--- src/rtl/debounce_sync.sv ---
// Synchronizes and debounces one asynchronous input into the clk domain.
// Presents a clean level, one-cycle edge pulses and a busy flag.
module debounce_sync #(
  parameter int   SYNC_STAGES     = 2,
  parameter int   DEBOUNCE_CYCLES = 16,
  parameter logic RESET_LEVEL     = 1'b0
) (
  input  logic clk,
  input  logic reset,
  input  logic raw_i,
  output logic stable_o,
  output logic rise_o,
  output logic fall_o,
  output logic busy_o
);

  localparam int CW = $clog2(DEBOUNCE_CYCLES + 1);
  localparam logic [CW-1:0] LAST = CW'(DEBOUNCE_CYCLES - 1);

  localparam logic [0:0] IDLE  = 1'b0;
  localparam logic [0:0] COUNT = 1'b1;

  logic [SYNC_STAGES-1:0] chain_q;
  logic                   sync_q;
  logic [0:0]             state_q, state_d;
  logic [CW-1:0]          cnt_q, cnt_d;
  logic                   stable_q, stable_d;
  logic                   rise_q, rise_d;
  logic                   fall_q, fall_d;
  logic                   busy_q, busy_d;
  logic                   differ;
  logic                   accept;

  assign sync_q = chain_q[SYNC_STAGES-1];

  always_comb begin
    differ  = (sync_q != stable_q);
    accept  = 1'b0;
    state_d = state_q;
    cnt_d   = cnt_q;
    unique case (state_q)
      IDLE: begin
        cnt_d = '0;
        if (differ) begin
          if (DEBOUNCE_CYCLES == 1) begin
            accept = 1'b1;
          end else begin
            cnt_d   = CW'(1);
            state_d = COUNT;
          end
        end
      end
      COUNT: begin
        if (!differ) begin
          // a bounce back to the current level restarts the run
          cnt_d   = '0;
          state_d = IDLE;
        end else if (cnt_q == LAST) begin
          accept  = 1'b1;
          cnt_d   = '0;
          state_d = IDLE;
        end else begin
          cnt_d = cnt_q + CW'(1);
        end
      end
      default: begin
        cnt_d   = '0;
        state_d = IDLE;
      end
    endcase
    stable_d = accept ? sync_q : stable_q;
    rise_d   = accept & sync_q;
    fall_d   = accept & ~sync_q;
    busy_d   = (state_d == COUNT);
  end

  always_ff @(posedge clk or posedge reset) begin
    if (reset) begin
      chain_q  <= {SYNC_STAGES{RESET_LEVEL}};
      state_q  <= IDLE;
      cnt_q    <= '0;
      stable_q <= RESET_LEVEL;
      rise_q   <= 1'b0;
      fall_q   <= 1'b0;
      busy_q   <= 1'b0;
    end else begin
      chain_q  <= {chain_q[SYNC_STAGES-2:0], raw_i};
      state_q  <= state_d;
      cnt_q    <= cnt_d;
      stable_q <= stable_d;
      rise_q   <= rise_d;
      fall_q   <= fall_d;
      busy_q   <= busy_d;
    end
  end

  assign stable_o = stable_q;
  assign rise_o   = rise_q;
  assign fall_o   = fall_q;
  assign busy_o   = busy_q;

endmodule

--- config.mk ---
export PLATFORM = asap7
export DESIGN_NAME = debounce_sync
export DESIGN_NICKNAME = d
export VERILOG_FILES = /design/src/rtl/debounce_sync.sv
export SDC_FILE = /design/constraint.sdc
export NUM_CORES = 1
export LEC_CHECK = 0
export BUFFER_PORTS_ARGS = -buffer_cell BUFx2_ASAP7_75t_R
export CAP_MARGIN = 20
export CORE_UTILIZATION = 40
export CORNER = BC
export CTS_BUF_LIST = BUFx8_ASAP7_75t_R
export CTS_CLUSTER_DIAMETER = 25
export DETAILED_ROUTE_END_ITERATION = 8
export HOLD_SLACK_MARGIN = 5.0
export MAX_ROUTING_LAYER = M5
export PLACE_DENSITY = 0.65
export RECOVER_POWER = 100
export SLEW_MARGIN = 20
export SYNTH_ARGS = -nofsm -noshare
export SYNTH_HDL_FRONTEND = slang
export SYNTH_SLANG_ARGS = --single-unit
--- constraint.sdc ---
# times in ps, capacitances in fF
create_clock -name clk -period 170 [get_ports clk]
set_input_delay 25.5 -clock clk [delete_from_list [all_inputs] [get_ports clk]]
set_output_delay 25.5 -clock clk [all_outputs]
set_load 1 [all_outputs]
--- asap7_excerpts/config.mk ---
# Excerpt of asap7/config.mk
# The design's config.mk overrides what is set with ?=.
export DONT_USE_CELLS          = *x1p*_ASAP7* *xp*_ASAP7*
export DONT_USE_CELLS          += SDF* ICG*
export IO_PLACER_H             ?= M4
export IO_PLACER_V             ?= M5
export MIN_ROUTING_LAYER       ?= M2
export MIN_CLK_ROUTING_LAYER   ?= M4
export MAX_ROUTING_LAYER       ?= M7
--- asap7_excerpts/tech.lef ---
# Excerpt of asap7/lef/asap7_tech_1x_201209.lef
LAYER M1
  TYPE ROUTING ;
  DIRECTION VERTICAL ;
  PITCH 0.036 ;
  WIDTH 0.018 ;
END M1
LAYER M2
  TYPE ROUTING ;
  DIRECTION HORIZONTAL ;
  WIDTH 0.018 ;
  PITCH 0.045 0.036 ;
END M2
LAYER M3
  TYPE ROUTING ;
  DIRECTION VERTICAL ;
  PITCH 0.036 ;
  WIDTH 0.018 ;
END M3
LAYER M4
  TYPE ROUTING ;
  DIRECTION HORIZONTAL ;
  PITCH 0.048 ;
  WIDTH 0.024 ;
END M4
LAYER M5
  TYPE ROUTING ;
  DIRECTION VERTICAL ;
  PITCH 0.048 ;
  WIDTH 0.024 ;
END M5
LAYER M6
  TYPE ROUTING ;
  DIRECTION HORIZONTAL ;
  PITCH 0.064 ;
  WIDTH 0.032 ;
END M6
LAYER M7
  TYPE ROUTING ;
  DIRECTION VERTICAL ;
  PITCH 0.064 ;
  WIDTH 0.032 ;
  TYPE ROUTING ;
  DIRECTION VERTICAL ;
END M7
# Excerpt of asap7/lef/asap7sc7p5t_28_R_1x_220121a.lef
SITE asap7sc7p5t
  CLASS CORE ;
  SIZE 0.054 BY 0.270 ;
END asap7sc7p5t
--- asap7_excerpts/setRC.tcl ---
# Excerpt of asap7/setRC.tcl
# kohm/um and fF/um, for estimates until the routed wires are extracted.
set_layer_rc -layer M2 -resistance 4.62311E-02 -capacitance 1.84542E-01
set_layer_rc -layer M3 -resistance 3.63251E-02 -capacitance 1.53955E-01
set_layer_rc -layer M4 -resistance 2.03083E-02 -capacitance 1.89434E-01
set_layer_rc -layer M5 -resistance 1.93005E-02 -capacitance 1.71593E-01
set_layer_rc -layer M6 -resistance 1.18619E-02 -capacitance 1.76146E-01
set_layer_rc -layer M7 -resistance 1.25311E-02 -capacitance 1.47030E-01
set_wire_rc -signal -resistance 3.23151E-02 -capacitance 1.73323E-01
set_wire_rc -clock -resistance 5.13971E-02 -capacitance 1.44549E-01
--- asap7_excerpts/cells.lib ---
/* Excerpt of the cell library that the flow read, with its values unchanged. It holds, for a
   selection of cell families, the type with the most total area after synthesis of the first run.
   It also covers part of the worst setup path after layout of the first run. Delay tables are given
   for some arcs of that path, cut to the rows and columns near its slews and loads. All files have
   the units and conditions of the first. Other cells, attributes and tables are omitted. */
/* asap7/lib/NLDM/asap7sc7p5t_INVBUF_RVT_FF_nldm_220122.lib.gz */
library (asap7sc7p5t_INVBUF_RVT_FF_nldm_211120) {
  delay_model : table_lookup;
  capacitive_load_unit (1,ff);
  leakage_power_unit : "1pW";
  time_unit : "1ps";
  voltage_unit : "1V";
  nom_temperature : 0;
  nom_voltage : 0.77;
  operating_conditions (PVT_0P77V_0C) {
    process : 1;
    temperature : 0;
    voltage : 0.77;
  }
  lu_table_template (delay_template_7x7_x1) {
    variable_1 : input_net_transition;
    variable_2 : total_output_net_capacitance;
  }
  cell (BUFx2_ASAP7_75t_R) {
    area : 0.0729;
    pin (Y) {
      direction : output;
      function : "A";
      timing () {
        related_pin : "A";
        timing_sense : positive_unate;
        timing_type : combinational;
        cell_rise (delay_template_7x7_x1) {
          index_1 ("10, 20, 40");
          index_2 ("1.44, 2.88");
          values ( \
            "14.375, 16.6819", \
            "17.1077, 19.4002", \
            "20.8177, 23.184" \
          );
        }
      }
    }
    pin (A) {
      direction : input;
      capacitance : 0.577042;
      rise_capacitance : 0.577042;
      fall_capacitance : 0.576706;
    }
  }
  cell (INVx1_ASAP7_75t_R) {
    area : 0.04374;
    leakage_power () {
      value : 32.6162;
    }
    pin (Y) {
      direction : output;
      function : "!A";
      timing () {
        related_pin : "A";
        timing_sense : negative_unate;
        timing_type : combinational;
        cell_rise (delay_template_7x7_x1) {
          index_1 ("10, 20, 40");
          index_2 ("0.72, 1.44, 2.88");
          values ( \
            "6.61307, 8.77241, 12.5882", \
            "8.68634, 11.5546, 16.0743", \
            "11.5826, 15.3862, 21.4407" \
          );
        }
      }
    }
    pin (A) {
      direction : input;
      capacitance : 0.683716;
      rise_capacitance : 0.683678;
      fall_capacitance : 0.683716;
    }
  }
}
/* asap7/lib/NLDM/asap7sc7p5t_SIMPLE_RVT_FF_nldm_211120.lib.gz */
library (asap7sc7p5t_SIMPLE_RVT_FF_nldm_250407) {
  cell (AND3x1_ASAP7_75t_R) {
    area : 0.08748;
    cell_leakage_power : 64.4823;
    leakage_power () {
      value : 64.4823;
    }
    pin (Y) {
      direction : output;
      function : "(A * B * C)";
    }
    pin (A) {
      direction : input;
      capacitance : 0.653322;
      rise_capacitance : 0.652422;
      fall_capacitance : 0.653322;
    }
    pin (B) {
      direction : input;
      capacitance : 0.612447;
      rise_capacitance : 0.612447;
      fall_capacitance : 0.601276;
    }
    pin (C) {
      direction : input;
      capacitance : 0.645417;
      rise_capacitance : 0.645417;
      fall_capacitance : 0.633478;
    }
  }
  cell (XOR2x2_ASAP7_75t_R) {
    area : 0.16038;
    cell_leakage_power : 157.72;
    leakage_power () {
      value : 157.72;
    }
    pin (Y) {
      direction : output;
      function : "(A * !B) + (!A * B)";
    }
    pin (A) {
      direction : input;
      capacitance : 0.995826;
      rise_capacitance : 0.918719;
      fall_capacitance : 0.995826;
    }
    pin (B) {
      direction : input;
      capacitance : 1.08174;
      rise_capacitance : 1.08174;
      fall_capacitance : 1.0752;
    }
  }
}
/* asap7/lib/NLDM/asap7sc7p5t_SEQ_RVT_FF_nldm_220123.lib */
library (asap7sc7p5t_SEQ_RVT_FF_nldm_220123) {
  lu_table_template (delay_template_7x7) {
    variable_1 : input_net_transition;
    variable_2 : total_output_net_capacitance;
  }
  cell (DFFASRHQNx1_ASAP7_75t_R) {
    area : 0.37908;
    leakage_power () {
      value : 190.671;
    }
    pin (QN) {
      direction : output;
      function : "IQN";
      timing () {
        related_pin : "CLK";
        timing_sense : non_unate;
        timing_type : rising_edge;
        cell_fall (delay_template_7x7) {
          index_1 ("5, 10, 20");
          index_2 ("2.88, 5.76");
          values ( \
            "46.7566, 56.3899", \
            "48.2945, 57.9249", \
            "51.0991, 60.73" \
          );
        }
      }
    }
    pin (CLK) {
      direction : input;
      capacitance : 0.503152;
      rise_capacitance : 0.503152;
      fall_capacitance : 0.502958;
    }
    pin (D) {
      direction : input;
      capacitance : 0.623429;
      rise_capacitance : 0.623429;
      fall_capacitance : 0.620511;
    }
    pin (RESETN) {
      direction : input;
      capacitance : 0.802909;
      rise_capacitance : 0.802909;
      fall_capacitance : 0.800303;
    }
    pin (SETN) {
      direction : input;
      capacitance : 1.16446;
      rise_capacitance : 1.16211;
      fall_capacitance : 1.16446;
    }
    ff (IQN,IQNN) {
      clear : "!SETN";
      clocked_on : "CLK";
      next_state : "!D";
      preset : "!RESETN";
    }
  }
}
== Use of the excerpt's cells after synthesis of the first run ==
{| class="wikitable"
|+ Instances and area
! cell type !! count !! area of all instances (µm²)
|-
| DFFASRHQNx1 || 11 || 4.170
|-
| AND3x1 || 6 || 0.525
|-
| INVx1 || 8 || 0.350
|-
| XOR2x2 || 2 || 0.321
|-
| types not in the excerpt (10) || 12 || 1.225
|-
| total || 39 || 6.590
|}

== Worst setup path after layout of the first run, arc by arc ==
Loads are pin plus wire capacitance. Wire resistance can move a delay away from a plain table lookup.

* Kind: register to output
* Launch clock arrival: 32.1 ps

{| class="wikitable"
|+ Arcs
! cell type !! timing arc !! edge in and out !! wire delay to the input (ps) !! slew at the input (ps) !! load (fF) !! arc delay (ps) !! output arrival (ps)
|-
| DFFASRHQNx1 || CLK->QN || rise->fall || 0.0 || 8.7 || 4.32 || 52.6 || 84.7
|-
| INVx1 || A->Y || fall->rise || 0.2 || 35.4 || 2.14 || 17.2 || 102.1
|-
| BUFx2 || A->Y || rise->rise || 0.2 || 21.8 || 1.15 || 16.9 || 119.2
|}

* Arrival: 119.3 ps
* Data required time: 144.5 ps
* Slack: 25.2 ps

==> impl_metrics.env, run 1 <==
export IMPL_dp_hpwl_um=64.9
export IMPL_synthCells=39
export IMPL_synth_ff_type="DFFASRHQNx1"
export IMPL_hold_violations=0
export IMPL_drc=0
export IMPL_pin_count=7
export IMPL_ys_warn_count=1
export IMPL_ys_async_sr_fraction=1.00
export IMPL_arrival_ps=119
export IMPL_tightest_slew_ps=65.3
export IMPL_clock_skew_ps=1.01
export IMPL_io_buffers=6
export IMPL_period_share=0.852
export IMPL_maxCapViolCount=0
export IMPL_worstPathCellList="INVx1 > BUFx2"
export IMPL_nets=65
export IMPL_grt_max_degree=12
export IMPL_cts_tree="built"
export IMPL_synth_top_cell_area_share=0.633
export IMPL_clkTransAtPathRegs_ps=9
export IMPL_m4_length_um=6
export IMPL_finalMaxSlewViolations=0
export IMPL_power_leakage_nw=3.81
export IMPL_grt_pass1_wl_um=145
export IMPL_start_util=0.436
export IMPL_drive_gt1_frac=0.311
export IMPL_yosysMostFrequentCell="DFFASRHQNx1"
export IMPL_grtUsageTotal=0.0454
export IMPL_drtIter0Drc=10
export IMPL_route_m3_wl_um=40
export IMPL_swShare=0.228
export IMPL_p_comb_frac=0.068
export IMPL_final_seq_area_um2=4.17
export IMPL_via_count=389
export IMPL_p_sw_w=0.0000449
export IMPL_worst_path_max_fanout=5
export IMPL_fin_crit_ps=145
export IMPL_avgSynthCellArea_um2=0.169
export IMPL_core_um2=15.1
export IMPL_fin_cells=89
export IMPL_drtPass1Iterations=2
export IMPL_cp_start_kind="register"
export IMPL_grt_pass1_vias=371
export IMPL_rsz0062_at_grt="no"
export IMPL_synth_commonest_cells="11 x DFFASRHQNx1, 8 x INVx1, 6 x AND3x1"
export IMPL_gp_congestion=0.514
export IMPL_antenna_cells=0
export IMPL_ys_top_cells_by_area="DFFASRHQNx1 63%, AND3x1 8.0%, INVx1 5.3%, XOR2x2 4.9%, OA21x2 3.1%"
export IMPL_finalSetupViolations=0
export IMPL_ys_ff_latch=11
export IMPL_detail_route_wl_per_cell_um=0.966
export IMPL_root_buffer="BUFx8"
export IMPL_grt_ovfl_total=0
export IMPL_wl_um=86
export IMPL_cp_slowest_cell="DFFASRHQNx1"
export IMPL_ys_seq_area_frac=0.633
export IMPL_required_ps=145
export IMPL_ys_types=14
export IMPL_clock_latency_ps=32
export IMPL_clockPowerShare=0.585
export IMPL_status="finished clean"
export IMPL_p_per_area_nw_per_um2=21900
export IMPL_relSlewSlack=0.796
export IMPL_wl_m2_um=36
export IMPL_fmaxAchievable_mhz=6910
export IMPL_fillCellCount=89
export IMPL_p_int_w=0.000152
export IMPL_slowest_delay_ps=53
export IMPL_critPathKind="register to output pin"
export IMPL_synth_area_um2=6.59
export IMPL_placed_cells_incl_taps=83
export IMPL_die_h_um=6.06
export IMPL_htreeDepth=1
export IMPL_vias_per_cell=4.37
export IMPL_yosysTopAreaCell="DFFASRHQNx1"
export IMPL_area_growth_pct=36.5
export IMPL_vdd_drop_max_mv=4.90
export IMPL_die_w_um=6.06
export IMPL_end_kind="output pin"
export IMPL_hold_class="primary input to asynchronous set/reset pin"
export IMPL_fin_setup_tns_ps=0
export IMPL_numCtsBuffers=3
export IMPL_pwr_share_seq=0.347
export IMPL_multi_input_area_um2=2.03
export IMPL_fp_dieArea_um2=36.7
export IMPL_clock_sinks=11
export IMPL_cts_buffer_depth=2
export IMPL_cts_setup_buffers=0
export IMPL_rows=14
export IMPL_postRouteAntennaNets=0
-- final timing paths --
| check | start | endpoint | slack [ps] | depth (start not counted) |
|---|---|---|---|---|
| worst min-delay path | reset | stable_o | 6 | 2 |
| worst max register to register | cnt_q[0] | rise_o | 27 | 3 |
| worst max-delay path | busy_o | busy_o | 25 | 2 |
| min in group clk | raw_i | chain_q[0] | 16 | 3 |
| max in group asynchronous | reset | cnt_q[0] | 151 | 2 |
| worst min register to register | chain_q[0] | chain_q[1] | 32 | 1 |
-- registers in the layout, indices dropped and copies added (netlist names) --
register  count
busy_o        1
rise_o        1
stable_o      1
cnt_q         5
fall_o        1
chain_q       2
-- critical path: cells and delay by family, from the launching register on --
kind,cells,cell delay (ps)
buffers and inverters,2,34
DFF,1,53
-- stage by stage --
stage | cell area [um2] | hold slack [ps] | utilization | worst slack [ps] | power [W]
finish | 9.00 | 6.23 | 0.596 | 25.2 | 0.000197
global route | 9.00 | 8.38 | 0.596 | 21.9 | 0.000203
CTS | 9.00 | 7.18 | 0.596 | 25.3 | 0.000199
detailed placement | 8.28 | 26.6 | 0.548 | 27.6 | 0.0000818
global placement | 8.28 | 26.6 | 0.548 | 29.0 | 0.0000818
floorplan | 7.03 | 15.5 | - | 31.9 | 0.0000793
-- area by class of cell --
type                       count  share of cell area
timing repair buffer           8              0.0648
tie                           11              0.0535
multi-input combinational     19               0.225
tap                           28              0.0908
clock inverter                 1             0.00486
sequential                    11               0.464
inverter                       8              0.0389
clock buffer                   3              0.0583
-- what timing repair did --
action | CTS | global route
hold endpoints to repair | 1 | 0
setup endpoints to repair | 0 | 0
hold buffers | 2 | 0
resized for setup | 0 | 0
-- cells by family after synthesis --
group | count (synthesis) | synth area share
buffers and inverters | 8 | 0.0531
XOR/XNOR | 2 | 0.0487
other | 1 | 0.00664
AO/OA/AOI/OAI | 3 | 0.0487
flip-flops | 11 | 0.633
AND/OR/NAND/NOR | 14 | 0.210
-- power by group through the flow --
stage,clock (W),combinational (W),sequential (W)
floorplan,0,0.0000102,0.0000691
global placement,0,0.0000124,0.0000693
detailed placement,0,0.0000124,0.0000694
CTS,0.000117,0.0000134,0.0000683
global route,0.000120,0.0000142,0.0000685
finish,0.000115,0.0000135,0.0000683
-- cell usage in the layout, fill, tap and decap left out, types with 2 or more instances in the layout --
master / synthesis / layout
DFFASRHQNx1: 11 / 11
OA21x2: 2 / 2
XOR2x2: 2 / 2
BUFx2: 0 / 8
AND2x2: 2 / 2
TIEHIx1: 1 / 11
BUFx8: 0 / 3
AND3x1: 6 / 6
INVx1: 8 / 9
-- layer usage --
| metal | vias up | share of wire | track usage |
|---|---|---|---|
| M6 | 0 | 0 | - |
| M1 | 156 | - | - |
| M7 | - | 0 | - |
| M3 | 14 | 0.47 | 0.0603 |
| M5 | 0 | 0.035 | 0.0270 |
| M4 | 7 | 0.070 | 0.0203 |
| M2 | 212 | 0.42 | 0.0666 |
Power figures use the tool's default switching activity.
==> run 2: changes to the inputs <==
--- a/config.mk
+++ b/config.mk
@@ -14,7 +14,7 @@
 export DETAILED_ROUTE_END_ITERATION = 8
 export HOLD_SLACK_MARGIN = 5.0
 export MAX_ROUTING_LAYER = M5
-export PLACE_DENSITY = 0.65
+export PLACE_DENSITY = 0.67
 export RECOVER_POWER = 100
 export SLEW_MARGIN = 20
 export SYNTH_ARGS = -nofsm -noshare
==> constraint.sdc (replaced) <==
# times in ps, capacitances in fF
create_clock -name clk -period 120 [get_ports clk]
set_input_delay 18 -clock clk [delete_from_list [all_inputs] [get_ports clk]]
set_output_delay 18 -clock clk [all_outputs]
set_load 1 [all_outputs]
==> impl_metrics.env, run 2 (synthesis gave the netlist of run 1 again) <==
export IMPL_status="complete, but fails checks"
export IMPL_violations="setup timing"
export IMPL_cp_top_family="simple AND/OR/NAND/NOR gates"
export IMPL_finalMaxSlewViolations=0
export IMPL_postRouteAntennaNets=0
export IMPL_via_count=459
export IMPL_path_buf_inv=0
export IMPL_fin_area_um2=10.2
export IMPL_drc=0
export IMPL_drtPass1Iterations=1
export IMPL_setup_worst_path_start="cnt_q[0]"
export IMPL_required_ps=138
export IMPL_area_growth_pct=55.1
export IMPL_relSlewSlack=0.791
export IMPL_top_register="cnt_q"
export IMPL_grt_max_degree=12
export IMPL_critPathKind="register to register"
export IMPL_nets=78
export IMPL_final_cell_mix="14 x BUFx3, 11 x DFFASRHQNx1, 11 x TIEHIx1, 8 x INVx1, 7 x BUFx2"
export IMPL_maxCapViolCount=0
export IMPL_detail_route_wl_per_cell_um=1.04
export IMPL_numCtsBuffers=3
export IMPL_fin_crit_ps=132
export IMPL_place_area_um2=9.04
export IMPL_die_h_um=6.06
export IMPL_cts_buffer_depth=2
export IMPL_grtUsageTotal=0.0579
export IMPL_dp_hpwl_um=72.9
export IMPL_reg_largest_list="cnt_q: 5 flops, chain_q: 2 flops"
export IMPL_arrival_ps=150
export IMPL_power_leakage_nw=5.23
export IMPL_clock_skew_ps=0.652
export IMPL_start_util=0.436
export IMPL_end_kind="register"
export IMPL_clock_sinks=11
export IMPL_rsz0062_at_grt="yes"
export IMPL_p_comb_frac=0.108
export IMPL_mostFrequentLayoutCell="BUFx3"
export IMPL_vias_per_cell=4.50
export IMPL_grt_pass1_vias=469
export IMPL_wl_um=106
export IMPL_clock_latency_ps=32
export IMPL_cp_slowest_cell="DFFASRHQNx1"
export IMPL_grt_ovfl_total=0
export IMPL_grt_pass1_wl_um=196
export IMPL_gp_congestion=0.509
export IMPL_power_w=0.000290
export IMPL_pin_count=7
export IMPL_swShare=0.229
export IMPL_p_int_w=0.000223
export IMPL_period_share=1.10
export IMPL_vdd_drop_max_mv=6.88
export IMPL_p_per_area_nw_per_um2=28300
export IMPL_p_sw_w=0.0000663
export IMPL_pwr_share_seq=0.328
export IMPL_clockPowerShare=0.564
export IMPL_reg2reg_depth=3
export IMPL_fmaxAchievable_mhz=7580
export IMPL_antenna_cells=0
export IMPL_r2r_setup_slack_ps=-12
export IMPL_htreeDepth=1
export IMPL_drtIter0Drc=0
export IMPL_min_from="raw_i"
export IMPL_crit_cells=3
export IMPL_slowest_delay_ps=45
export IMPL_largest_reg_flops=5
export IMPL_io_buffers=6
export IMPL_worstPathCellList="OR4x2 > NOR3x1 > AND3x1"
export IMPL_rows=14
export IMPL_cp_start_kind="register"
export IMPL_setup_slack_ps=-11.9
export IMPL_cts_tree="built"
export IMPL_fp_dieArea_um2=36.7
export IMPL_worstHoldPathCells=3
export IMPL_tightest_slew_ps=66.8
export IMPL_post_place_ws_ps=-13.4
export IMPL_final_core_util=0.677
export IMPL_r2r_start="cnt_q[0]"
export IMPL_finalSetupViolations=10
export IMPL_root_buffer="BUFx8"
export IMPL_hold_ws_ps=9.26
export IMPL_core_um2=15.1
export IMPL_die_w_um=6.06
export IMPL_worst_path_max_fanout=4
export IMPL_clkTransAtPathRegs_ps=9
export IMPL_hold_violations=0
export IMPL_hold_class="primary input to register"
export IMPL_drive_gt1_frac=0.446
==> run 2: cell count changes in the layout (fill, tap and decap cells not counted) <==
cell    delta
BUFx2      -1
AND2x4     +1
AND2x2     -1
INVx1      -1
INVx2      +1
BUFx3     +14
==> run 2: cell type report <==
cell class | count | area, um2
multi-input combinational | 19 | 2.08
tie | 11 | 0.481
clock inverter | 1 | 0.0437
clock buffer | 3 | 0.525
sequential | 11 | 4.17
inverter | 8 | 0.365
fill | 78 | 4.88
timing repair buffer | 21 | 1.74
tap | 28 | 0.816
==> run 2: power groups by stage <==
stage,registers (W),clock network [W],logic (W)
2_1_floorplan,0.0000979,0,0.0000152
3_3_place_gp,0.0000964,0,0.0000261
3_5_place_dp,0.0000965,0,0.0000261
4_1_cts,0.0000950,0.000164,0.0000309
5_1_grt,0.0000951,0.000170,0.0000330
6_report,0.0000950,0.000163,0.0000314
==> run 2: worst reg2reg max path, stage delays in order, from the launching register on <==
cell,delay [ps]
DFFASRHQNx1,45
OR4x2,39
NOR3x1,14
AND3x1,20
==> run 2: final timing paths <==
path	endpoint
max	fall_o
min	chain_q[0]
max reg2reg	fall_o
min reg2reg	chain_q[1]
max in group asynchronous	chain_q[1]
min in group asynchronous	rise_o
==> run 2: timing repair <==
item | CTS | global route
setup buffers | 5 | 0
hold buffers | 3 | 0
setup endpoints to repair | 10 | 11
resized for setup | 2 | 1
hold endpoints to repair | 12 | 0
pin swaps | 11 | 4
==> run 2: stage by stage <==
step	instances	setup TNS, ps
2_1_floorplan	49	-74.6
3_3_place_gp	91	-63.6
3_5_place_dp	91	-72.6
4_1_cts	102	-67.6
5_1_grt	102	-90.8
6_report	102	-66.8
==> run 2: per-layer routing <==
layer | global-route usage | vias to the layer above | wire length, um
M3 | 0.0941 | 13 | 55
M4 | 0.0251 | 6 | 9
M6 | - | 0 | 0
M5 | 0.0196 | 0 | 2
M1 | - | 182 | -
M2 | 0.0784 | 258 | 38
M7 | - | - | 0
==> run 3: changes to the inputs <==
--- a/config.mk
+++ b/config.mk
@@ -5,16 +5,16 @@
 export SDC_FILE = /design/constraint.sdc
 export NUM_CORES = 1
 export LEC_CHECK = 0
-export BUFFER_PORTS_ARGS = -buffer_cell BUFx2_ASAP7_75t_R
 export CAP_MARGIN = 20
 export CORE_UTILIZATION = 40
 export CORNER = BC
 export CTS_BUF_LIST = BUFx8_ASAP7_75t_R
 export CTS_CLUSTER_DIAMETER = 25
 export DETAILED_ROUTE_END_ITERATION = 8
+export DONT_BUFFER_PORTS = 1
 export HOLD_SLACK_MARGIN = 5.0
 export MAX_ROUTING_LAYER = M5
-export PLACE_DENSITY = 0.67
+export PLACE_DENSITY = 0.63
 export RECOVER_POWER = 100
 export SLEW_MARGIN = 20
 export SYNTH_ARGS = -nofsm -noshare
==> constraint.sdc (replaced) <==
# times in ps, capacitances in fF
create_clock -name clk -period 118 [get_ports clk]
set_input_delay 17.7 -clock clk [delete_from_list [all_inputs] [get_ports clk]]
set_output_delay 17.7 -clock clk [all_outputs]
set_load 1 [all_outputs]
==> impl_metrics.env, run 3 (synthesis gave the netlist of run 1 again) <==
export IMPL_io_buffers=0
export IMPL_worstHoldPathCells=3
export IMPL_p_per_area_nw_per_um2=29100
export IMPL_pwr_share_seq=0.324
export IMPL_htreeDepth=1
export IMPL_vias_per_cell=4.52
export IMPL_relSlewSlack=0.891
export IMPL_p_int_w=0.000230
export IMPL_start_util=0.436
export IMPL_drtIter0Drc=2
export IMPL_violations="setup timing"
export IMPL_cp_slowest_cell="DFFASRHQNx1"
export IMPL_clock_sinks=11
export IMPL_setup_slack_ps=-14.7
export IMPL_wl_um=106
export IMPL_drive_gt1_frac=0.459
export IMPL_arrival_ps=151
export IMPL_clockPowerShare=0.559
export IMPL_die_h_um=6.06
export IMPL_grt_max_degree=12
export IMPL_reg_largest_list="cnt_q: 5 flops, chain_q: 2 flops"
export IMPL_status="complete, but fails checks"
export IMPL_period_share=1.12
export IMPL_grtUsageTotal=0.0571
export IMPL_via_count=461
export IMPL_hold_violations=0
export IMPL_numCtsBuffers=3
export IMPL_area_growth_pct=55.8
export IMPL_final_cell_mix="15 x BUFx3, 11 x DFFASRHQNx1, 11 x TIEHIx1, 7 x INVx1"
export IMPL_fmaxAchievable_mhz=7540
export IMPL_drtPass1Iterations=2
export IMPL_clock_latency_ps=32
export IMPL_grt_ovfl_total=0
export IMPL_swShare=0.230
export IMPL_slowest_delay_ps=46
export IMPL_grt_pass1_wl_um=189
export IMPL_critPathKind="register to register"
export IMPL_p_sw_w=0.0000687
export IMPL_cp_start_kind="register"
export IMPL_postRouteAntennaNets=0
export IMPL_power_w=0.000299
export IMPL_pin_count=7
export IMPL_cts_tree="built"
export IMPL_power_leakage_nw=5.32
export IMPL_rows=14
export IMPL_finalMaxSlewViolations=0
export IMPL_nets=78
export IMPL_fin_crit_ps=133
export IMPL_mostFrequentLayoutCell="BUFx3"
export IMPL_worstPathCellList="OR4x2 > NOR3x1 > AND3x1"
export IMPL_rsz0062_at_grt="yes"
export IMPL_hold_class="primary input to register"
export IMPL_final_core_util=0.680
export IMPL_worst_path_max_fanout=4
export IMPL_cts_buffer_depth=2
export IMPL_drc=0
export IMPL_vdd_drop_max_mv=8.29
export IMPL_finalSetupViolations=11
export IMPL_root_buffer="BUFx8"
export IMPL_reg2reg_depth=3
export IMPL_dp_hpwl_um=70.6
export IMPL_fp_dieArea_um2=36.7
export IMPL_p_comb_frac=0.117
export IMPL_gp_congestion=0.486
export IMPL_maxCapViolCount=0
export IMPL_tightest_slew_ps=35.0
export IMPL_clkTransAtPathRegs_ps=9
export IMPL_grt_pass1_vias=460
export IMPL_die_w_um=6.06
export IMPL_required_ps=136
export IMPL_detail_route_wl_per_cell_um=1.04
export IMPL_top_register="cnt_q"
export IMPL_fillCellCount=70
export IMPL_core_um2=15.1
export IMPL_largest_reg_flops=5
export IMPL_clock_skew_ps=1.04
export IMPL_end_kind="register"
export IMPL_antenna_cells=0
export IMPL_fin_setup_tns_ps=-67.0
==> run 3: cell types whose count changed in the layout (fill, tap and decap cells not counted) <==
cell	change
BUFx3	+1
INVx1	-1
INVx3	+1
BUFx2	-1
==> run 3: final timing paths <==
kind | start | endpoint | slack, ps
max in group asynchronous | reset | chain_q[1] | 92
hold / removal | raw_i | chain_q[0] | 9
min in group asynchronous | reset | cnt_q[1] | 15
setup reg to reg | cnt_q[2] | rise_o | -15
setup / recovery | cnt_q[2] | rise_o | -15
hold reg to reg | chain_q[0] | chain_q[1] | 33
==> run 3: final cells by class <==
class / count / area, um2 / area share
inverters: 8 / 0.394 / 0.0384
multi-input cells: 19 / 2.08 / 0.203
tie cells: 11 / 0.481 / 0.0469
clock inverters: 1 / 0.0437 / 0.00426
clock buffers: 3 / 0.525 / 0.0511
repair buffers: 21 / 1.75 / 0.170
flip-flops and latches: 11 / 4.17 / 0.406
well taps: 28 / 0.816 / 0.0795
==> run 3: per-stage QoR <==
stage / setup WS (ps) / instances / area [um2] / hold WS, ps
5_1_grt: -16.7 / 102 / 10.3 / 8.95
3_5_place_dp: -15.0 / 87 / 8.78 / 7.79
6_report: -14.7 / 102 / 10.3 / 9.08
3_3_place_gp: -13.7 / 87 / 8.78 / 7.78
2_1_floorplan: -19.1 / 49 / 7.09 / 7.73
4_1_cts: -14.1 / 102 / 10.3 / 8.78
==> run 3: power groups by stage <==
stage	combinational, W	clock (W)	sequential [W]
2_1_floorplan	0.0000155	0	0.0000995
3_3_place_gp	0.0000251	0	0.0000982
3_5_place_dp	0.0000251	0	0.0000983
4_1_cts	0.0000370	0.000168	0.0000967
5_1_grt	0.0000369	0.000174	0.0000969
6_report	0.0000350	0.000167	0.0000967
==> run 3: what timing repair did <==
action | in CTS | in global routing
hold buffers | 6 | 0
endpoints found under the hold margin | 12 | 0
gates resized for setup | 4 | 0
setup buffers | 5 | 1
pin swaps | 8 | 2
gates cloned | 0 | 0
setup endpoints to repair | 10 | 11
==> run 3: metal layers <==
layer	up-vias	GRT usage	wire length [um]	share of wire
M5	0	0.0221	3	0.028
M3	25	0.0896	53	0.50
M2	250	0.0861	38	0.36
M6	0	-	0	0
M1	182	-	-	-
M4	4	0.0167	10	0.094
M7	-	-	0	0
==> run 3: worst max-delay path: cells and delay by family, from the launching register on <==
family	cells	cell delay (ps)
and+or+nand+nor	3	72
DFF	1	46
